--- src/rtl/usr_ctrl_5bit.sv ---
// usr_ctrl_5bit: sequencer for an external universal shift register.
// Transmit: parallel-load a word, then shift it out one bit per cycle.
// Receive: shift WIDTH serial bits in, then capture the register into dout.
//
// Ports
//   clk       in   clock, rising-edge
//   rst       in   asynchronous active-low reset
//   start     in   request an operation (sampled in IDLE only)
//   op        in   0 = transmit, 1 = receive
//   dir       in   0 = shift right (LSB first), 1 = shift left (MSB first)
//   din       in   word to transmit
//   ser_in    in   serial receive data
//   abort     in   synchronous cancel of the current operation
//   po        in   parallel output of the controlled register
//   sel       out  register mode: 00 hold, 01 right, 10 left, 11 load
//   pi        out  parallel load word (latched din)
//   si        out  serial input to the register
//   ser_out   out  transmitted bit, valid while ser_valid is high
//   ser_valid out  high on each transmit shift cycle
//   dout      out  last received word
//   busy      out  high outside IDLE
//   done      out  one-cycle completion pulse
module usr_ctrl_5bit #(
    parameter int unsigned WIDTH = 5
) (
    input  logic             clk,
    input  logic             rst,
    input  logic             start,
    input  logic             op,
    input  logic             dir,
    input  logic [WIDTH-1:0] din,
    input  logic             ser_in,
    input  logic             abort,
    input  logic [WIDTH-1:0] po,
    output logic [1:0]       sel,
    output logic [WIDTH-1:0] pi,
    output logic             si,
    output logic             ser_out,
    output logic             ser_valid,
    output logic [WIDTH-1:0] dout,
    output logic             busy,
    output logic             done
);

    localparam int unsigned CntW = $clog2(WIDTH + 1);
    localparam logic [CntW-1:0] LastCnt = CntW'(WIDTH - 1);

    typedef enum logic [2:0] {
        StIdle,
        StLoad,
        StShift,
        StCapture,
        StDone
    } state_e;

    state_e            state_q, state_d;
    logic [CntW-1:0]   cnt_q, cnt_d;
    logic              op_q, op_d;
    logic              dir_q, dir_d;
    logic [WIDTH-1:0]  pi_q, pi_d;
    logic [WIDTH-1:0]  dout_q, dout_d;

    always_ff @(posedge clk or negedge rst) begin
        if (!rst) begin
            state_q <= StIdle;
            cnt_q   <= '0;
            op_q    <= 1'b0;
            dir_q   <= 1'b0;
            pi_q    <= '0;
            dout_q  <= '0;
        end else begin
            state_q <= state_d;
            cnt_q   <= cnt_d;
            op_q    <= op_d;
            dir_q   <= dir_d;
            pi_q    <= pi_d;
            dout_q  <= dout_d;
        end
    end

    // Next-state logic
    always_comb begin
        state_d = state_q;
        cnt_d   = cnt_q;
        op_d    = op_q;
        dir_d   = dir_q;
        pi_d    = pi_q;
        dout_d  = dout_q;

        unique case (state_q)
            StIdle: begin
                if (start && !abort) begin
                    op_d    = op;
                    dir_d   = dir;
                    pi_d    = din;
                    cnt_d   = '0;
                    state_d = op ? StShift : StLoad;
                end
            end
            StLoad: begin
                cnt_d   = '0;
                state_d = StShift;
            end
            StShift: begin
                // Counter ends at WIDTH after the last shift edge, never beyond.
                cnt_d = cnt_q + CntW'(1);
                if (cnt_q == LastCnt) begin
                    state_d = op_q ? StCapture : StDone;
                end
            end
            StCapture: begin
                dout_d  = po;
                state_d = StDone;
            end
            StDone: begin
                state_d = StIdle;
            end
            default: begin
                state_d = StIdle;
            end
        endcase

        // Abort wins over everything outside IDLE; a pending capture is dropped.
        if (abort && (state_q != StIdle)) begin
            state_d = StIdle;
            dout_d  = dout_q;
        end
    end

    // Moore outputs (si follows ser_in combinationally while receiving)
    always_comb begin
        sel       = 2'b00;
        si        = 1'b0;
        ser_out   = 1'b0;
        ser_valid = 1'b0;
        done      = 1'b0;

        unique case (state_q)
            StLoad: begin
                sel = 2'b11;
            end
            StShift: begin
                sel = dir_q ? 2'b10 : 2'b01;
                if (op_q) begin
                    si = ser_in;
                end else begin
                    ser_valid = 1'b1;
                    ser_out   = dir_q ? po[WIDTH-1] : po[0];
                end
            end
            StDone: begin
                done = 1'b1;
            end
            default: begin
            end
        endcase
    end

    assign pi   = pi_q;
    assign dout = dout_q;
    assign busy = (state_q != StIdle);

endmodule

--- config.mk ---
export PLATFORM = asap7
export DESIGN_NAME = usr_ctrl_5bit
export DESIGN_NICKNAME = d
export VERILOG_FILES = /design/src/rtl/usr_ctrl_5bit.sv
export SDC_FILE = /design/constraint.sdc
export NUM_CORES = 1
export LEC_CHECK = 0
export ABC_AREA = 1
export BUFFER_PORTS_ARGS = -buffer_cell BUFx2_ASAP7_75t_R
export CAP_MARGIN = 20
export CORE_UTILIZATION = 33
export CORNER = BC
export CTS_BUF_LIST = BUFx8_ASAP7_75t_R
export DETAILED_ROUTE_END_ITERATION = 6
export GPL_TIMING_DRIVEN = 1
export RECOVER_POWER = 50
export SYNTH_ARGS = -nofsm -noshare
export SYNTH_HDL_FRONTEND = slang
export SYNTH_SLANG_ARGS = --single-unit
--- constraint.sdc ---
# times in ps, capacitances in fF
create_clock -name clk -period 220 [get_ports clk]
set_input_delay 44 -clock clk [delete_from_list [all_inputs] [get_ports clk]]
set_output_delay 44 -clock clk [all_outputs]
set_load 5 [all_outputs]
==> results of run 1 <==
[cell families (layout without fill, tap and decap cells)]
group | after synthesis | count (layout)
flip-flops | 18 | 18
buffers and inverters | 22 | 67
AO/OA/AOI/OAI | 27 | 27
AND/OR/NAND/NOR | 39 | 39
other | 1 | 18
[synth_stat cells, types with 2 or more instances]
| master | count | share of area |
|---|---|---|
| OR2x2 | 2 | 0.012 |
| NOR2x2 | 2 | 0.020 |
| NAND2x1 | 17 | 0.10 |
| AO21x1 | 3 | 0.018 |
| DFFASRHQNx1 | 18 | 0.46 |
| OAI21x1 | 14 | 0.11 |
| NOR3x1 | 2 | 0.022 |
| AND2x2 | 5 | 0.029 |
| OA21x2 | 7 | 0.048 |
| INVx1 | 19 | 0.056 |
| NOR2x1 | 6 | 0.035 |
| NAND2x2 | 2 | 0.020 |
[registers in the layout, summed over array words and instances (netlist names)]
name and count:
cnt_q 3, dir_q 1, dout 5, op_q 1
pi 5, state_q 3
[critical path, stage by stage (launching register included)]
cell,delay (ps)
DFFASRHQNx1,49
NAND2x2,17
BUFx3,20
NOR3x2,12
AND2x2,20
BUFx2,19
[path summary, 6_finish.rpt]
path                       startpoint          to  depth (start not counted)
min in group clk                po[2]     dout[2]                          3
min                               rst  state_q[0]                          1
max                        state_q[0]          si                          5
max in group asynchronous         rst       pi[1]                          1
min reg2reg                   dout[2]     dout[2]                          1
max reg2reg                state_q[0]    cnt_q[1]                          6
[area by class of cell]
| type | count | area [µm²] |
|---|---|---|
| clock buffer | 4 | 0.700 |
| fill | 249 | 22.4 |
| inverter | 20 | 0.919 |
| multi-input combinational | 66 | 7.06 |
| sequential | 18 | 6.82 |
| tap | 48 | 1.40 |
| tie | 18 | 0.787 |
| timing repair buffer | 43 | 3.28 |
[repair_timing]
| action | in CTS | in global routing |
|---|---|---|
| setup buffers | 4 | 5 |
| pin swaps | 1 | 1 |
| endpoints found under the setup margin | 2 | 2 |
| resized for setup | 0 | 2 |
[report_power, final]
part           switching [mW]  internal (mW)
logic                   0.286          0.210
registers              0.0597          0.207
clock network          0.0404         0.0820
[routing by layer]
layer  vias up  part of all wire  GRT usage
M7           -                 0          0
M2         552              0.40     0.0998
M5           0             0.059     0.0247
M1         439                 -          -
M6           0                 0          0
M4          20             0.055     0.0188
M3          44              0.48     0.0879
==> flow_metrics.env, run 1 <==
export IMPL_drt_wl_total_um=271
export IMPL_synth_simple_area_share=0.260
export IMPL_ys_flop_type="DFFASRHQNx1"
export IMPL_fin_nets=187
export IMPL_postRouteAntennaNets=0
export IMPL_cts_tree="done"
export IMPL_via_count=1055
export IMPL_drc=0
export IMPL_ctsHoldBuffers=0
export IMPL_whs_ps=15.6
export IMPL_min_path_type="input port to asynchronous set/reset pin"
export IMPL_slew_limit_headroom=0.754
export IMPL_ir_drop_mv=5.80
export IMPL_initial_utilization=0.344
export IMPL_critPathLaunchType="flip-flop"
export IMPL_fp_dieW_um=8.72
export IMPL_synth_seq_cells=18
export IMPL_setup_viol=0
export IMPL_finalSetupTns_ps=0
export IMPL_cts_sinks=18
export IMPL_synthArstFlopShare=1.00
export IMPL_worst_slew_pin_slew_ps=78.7
export IMPL_final_cells=217
export IMPL_placed_cell_area_um2=19.3
export IMPL_synth_comb_area_leader="simple AND/OR/NAND/NOR gates"
export IMPL_synth_xor_area_frac=0
export IMPL_h_tree_depth=1
export IMPL_rsz0062_at_grt="no"
export IMPL_syn_inst=107
export IMPL_ys_warn_count=1
export IMPL_drv_slew=0
export IMPL_final_core_util=0.483
export IMPL_power_density_nw_per_um2=42200
export IMPL_vias_per_cell=4.86
export IMPL_core_um2=43.4
export IMPL_drive_gt1_frac=0.408
export IMPL_crit_fanout=3
export IMPL_grt_pass1_wl_um=461
export IMPL_fin_area_um2=21.0
export IMPL_drv_cap=0
export IMPL_std_cell_rows=24
export IMPL_area_growth_syn_to_layout_pct=40.6
export IMPL_p_leak_nw=10.2
export IMPL_grt_max_degree=19
export IMPL_cts_max_path_buffers=2
export IMPL_ios=34
export IMPL_cts_root_buf="BUFx8"
export IMPL_grt_pass1_vias=1091
export IMPL_min_period_ps=215
export IMPL_wl_m3_um=129
export IMPL_layout_commonest_cell="BUFx2"
export IMPL_postSynthAreaPerCell_um2=0.139
export IMPL_path_class="flip-flop to output pin"
export IMPL_clk_latency_ps=33
export IMPL_dpl_worst_slack_ps=22.8
export IMPL_drtIter0Drc=9
export IMPL_worstPathRequired_ps=176
export IMPL_seq_area_frac_synth=0.457
export IMPL_total_power_uw=886
export IMPL_status="complete, no violations"
export IMPL_fp_dieH_um=8.72
export IMPL_rrSetupSlack_ps=44
export IMPL_arrival_ps=171
export IMPL_die_area_um2=76.1
export IMPL_clock_skew_final_ps=0.883
export IMPL_grt_ovfl_total=0
export IMPL_worst_slack_ps=4.92
export IMPL_synthAdderAreaFrac=0
export IMPL_place_hpwl_um=220
export IMPL_syn_cell_area_um2=14.9
export IMPL_max_clock_freq_mhz=4650
export IMPL_portBuffers=33
export IMPL_ys_types=22
export IMPL_cts_buffers_inserted=3
export IMPL_final_cell_mix="BUFx2, INVx1, DFFASRHQNx1, TIEHIx1, NAND2x1"
export IMPL_gp_congestion=0.517
export IMPL_clkTransAtPathRegs_ps=11
export IMPL_first_pass_iters=2
export IMPL_antenna_cells=0
export IMPL_synth_compound_area_share=0.204
export IMPL_crit_path_end_kind="output pin"
export IMPL_hold_violations=0
export IMPL_m4RoutedLength_um=15
export IMPL_fin_crit_sh=0.978
export IMPL_m2_length_um=109
export IMPL_routedWlPerCell_um=1.25
export IMPL_gr_usage_all_layers=0.0470
export IMPL_placed_cells=204
(Power assumes the default switching activity.)
==> run 2: changes to the inputs <==
--- a/config.mk
+++ b/config.mk
@@ -6,12 +6,12 @@
 export NUM_CORES = 1
 export LEC_CHECK = 0
 export ABC_AREA = 1
-export BUFFER_PORTS_ARGS = -buffer_cell BUFx2_ASAP7_75t_R
 export CAP_MARGIN = 20
 export CORE_UTILIZATION = 33
 export CORNER = BC
 export CTS_BUF_LIST = BUFx8_ASAP7_75t_R
 export DETAILED_ROUTE_END_ITERATION = 6
+export DONT_BUFFER_PORTS = 1
 export GPL_TIMING_DRIVEN = 1
 export RECOVER_POWER = 50
 export SYNTH_ARGS = -nofsm -noshare
==> run 2 against run 1 <==
Against the previous run: routed wire length is 0.74% lower; clock power barely moved; clock skew increased by 0.35 ps; critical endpoint is now ser_out; largest power group unchanged.
==> flow_metrics.env, run 2 (synthesis results as in run 1) <==
export IMPL_grt_ovfl_total=0
export IMPL_drv_cap=0
export IMPL_clkTransAtPathRegs_ps=11
export IMPL_cts_buffers_inserted=3
export IMPL_min_period_ps=214
export IMPL_drv_slew=0
export IMPL_crit_path_end_kind="output pin"
export IMPL_die_area_um2=76.1
export IMPL_slew_limit_headroom=0.754
export IMPL_combPwrFrac=0.501
export IMPL_rsz0062_at_grt="no"
export IMPL_crit_fanout=8
export IMPL_core_um2=43.4
export IMPL_fp_dieH_um=8.72
export IMPL_grt_pass1_vias=942
export IMPL_slowest_stage="DFFASRHQNx1"
export IMPL_ir_drop_mv=5.72
export IMPL_max_clock_freq_mhz=4670
export IMPL_critPathLaunchType="flip-flop"
export IMPL_cts_sinks=18
export IMPL_p_sw_frac=0.461
export IMPL_cts_max_path_buffers=2
export IMPL_fin_nets=149
export IMPL_internal_power_uw=423
export IMPL_cts_root_buf="BUFx8"
export IMPL_via_count=951
export IMPL_status="complete, no violations"
export IMPL_grt_pass1_wl_um=427
export IMPL_crit_chain="NAND2x2, NOR2x2, AND2x2, AND2x2"
export IMPL_path_class="flip-flop to output pin"
export IMPL_clockPowerShare=0.158
export IMPL_worstPathRequired_ps=176
export IMPL_drc=0
export IMPL_power_frac_seq=0.342
export IMPL_initial_utilization=0.344
export IMPL_final_cell_mix="INVx1, DFFASRHQNx1, TIEHIx1"
export IMPL_layout_commonest_cell="INVx1"
export IMPL_arrival_ps=170
export IMPL_path_buf_inv=0
export IMPL_total_power_uw=785
export IMPL_ios=34
export IMPL_fp_dieW_um=8.72
export IMPL_std_cell_rows=24
export IMPL_clock_skew_final_ps=1.23
export IMPL_worst_slew_pin_slew_ps=78.8
export IMPL_grt_max_degree=19
export IMPL_antenna_cells=0
export IMPL_clk_latency_ps=34
export IMPL_gp_congestion=0.494
export IMPL_h_tree_depth=1
export IMPL_postRouteAntennaNets=0
export IMPL_hold_violations=0
export IMPL_p_switching_uw=362
export IMPL_first_pass_iters=2
export IMPL_fin_crit_sh=0.972
export IMPL_area_growth_syn_to_layout_pct=20.4
export IMPL_power_density_nw_per_um2=43700
export IMPL_p_leak_nw=8.14
export IMPL_place_hpwl_um=215
export IMPL_cpLargestDelayFamily="simple AND/OR/NAND/NOR gates"
export IMPL_vias_per_cell=5.31
export IMPL_drtIter0Drc=14
export IMPL_min_path_type="input port to flip-flop"
export IMPL_critPathMaxStageDelay_ps=53
export IMPL_setup_viol=0
export IMPL_whs_ps=11.2
export IMPL_routedWlPerCell_um=1.50
export IMPL_crit_top_cell="AND2x2"
export IMPL_portBuffers=0
export IMPL_gr_usage_all_layers=0.0451
export IMPL_cts_tree="done"
export IMPL_drive_gt1_frac=0.221
export IMPL_drt_wl_total_um=269
export IMPL_finalSetupTns_ps=0
==> run 2: metrics by stage <==
| stage | utilization | cell area (µm²) | setup WS, ps | std cells |
|---|---|---|---|---|
| after global placement | 0.390 | 16.9 | 26.0 | 171 |
| final | 0.414 | 18.0 | 6.07 | 179 |
| after detailed placement | 0.390 | 16.9 | 23.8 | 171 |
| after CTS | 0.414 | 18.0 | 5.44 | 179 |
| after floorplan | - | 15.7 | 20.6 | 124 |
| after global routing | 0.414 | 18.0 | 2.30 | 179 |
==> run 2: power groups by stage <==
stage	sequential [mW]	combinational (mW)	clock, mW
2_1_floorplan	0.267	0.354	0
3_3_place_gp	0.273	0.374	0
3_5_place_dp	0.275	0.376	0
4_1_cts	0.269	0.397	0.125
5_1_grt	0.273	0.410	0.128
6_report	0.268	0.393	0.124
==> run 2: final timing paths <==
kind | end | slack (ps) | startpoint | depth (start not counted)
min reg2reg | dout[2] | 38 | dout[2] | 1
max in group asynchronous | dout[3] | 191 | rst | 1
max | ser_out | 6 | state_q[2] | 4
min | dout[2] | 11 | po[2] | 2
min in group asynchronous | state_q[0] | 18 | rst | 1
max reg2reg | cnt_q[0] | 37 | state_q[2] | 6
==> run 2: metal layers <==
metal  vias up  track usage  wire, µm
M7           -            0         0
M6           0            0         0
M5           0       0.0348        24
M4          24       0.0220        24
M3          51       0.0775       115
M2         513       0.0902       104
M1         363            -         -
==> run 2: final cells by class <==
type                       count  area [µm²]
clock buffer                   4       0.700
sequential                    18        6.82
multi-input combinational     66        6.93
inverter                      20       0.904
tap                           48        1.40
tie                           18       0.787
fill                         242        25.4
timing repair buffer           5       0.423
==> run 2: repair_timing <==
item / CTS / global route
setup buffers: 3 / 0
endpoints found under the hold margin: 18 / 0
gates resized for setup: 0 / 0
endpoints found under the setup margin: 4 / 0
hold buffers: 1 / 0
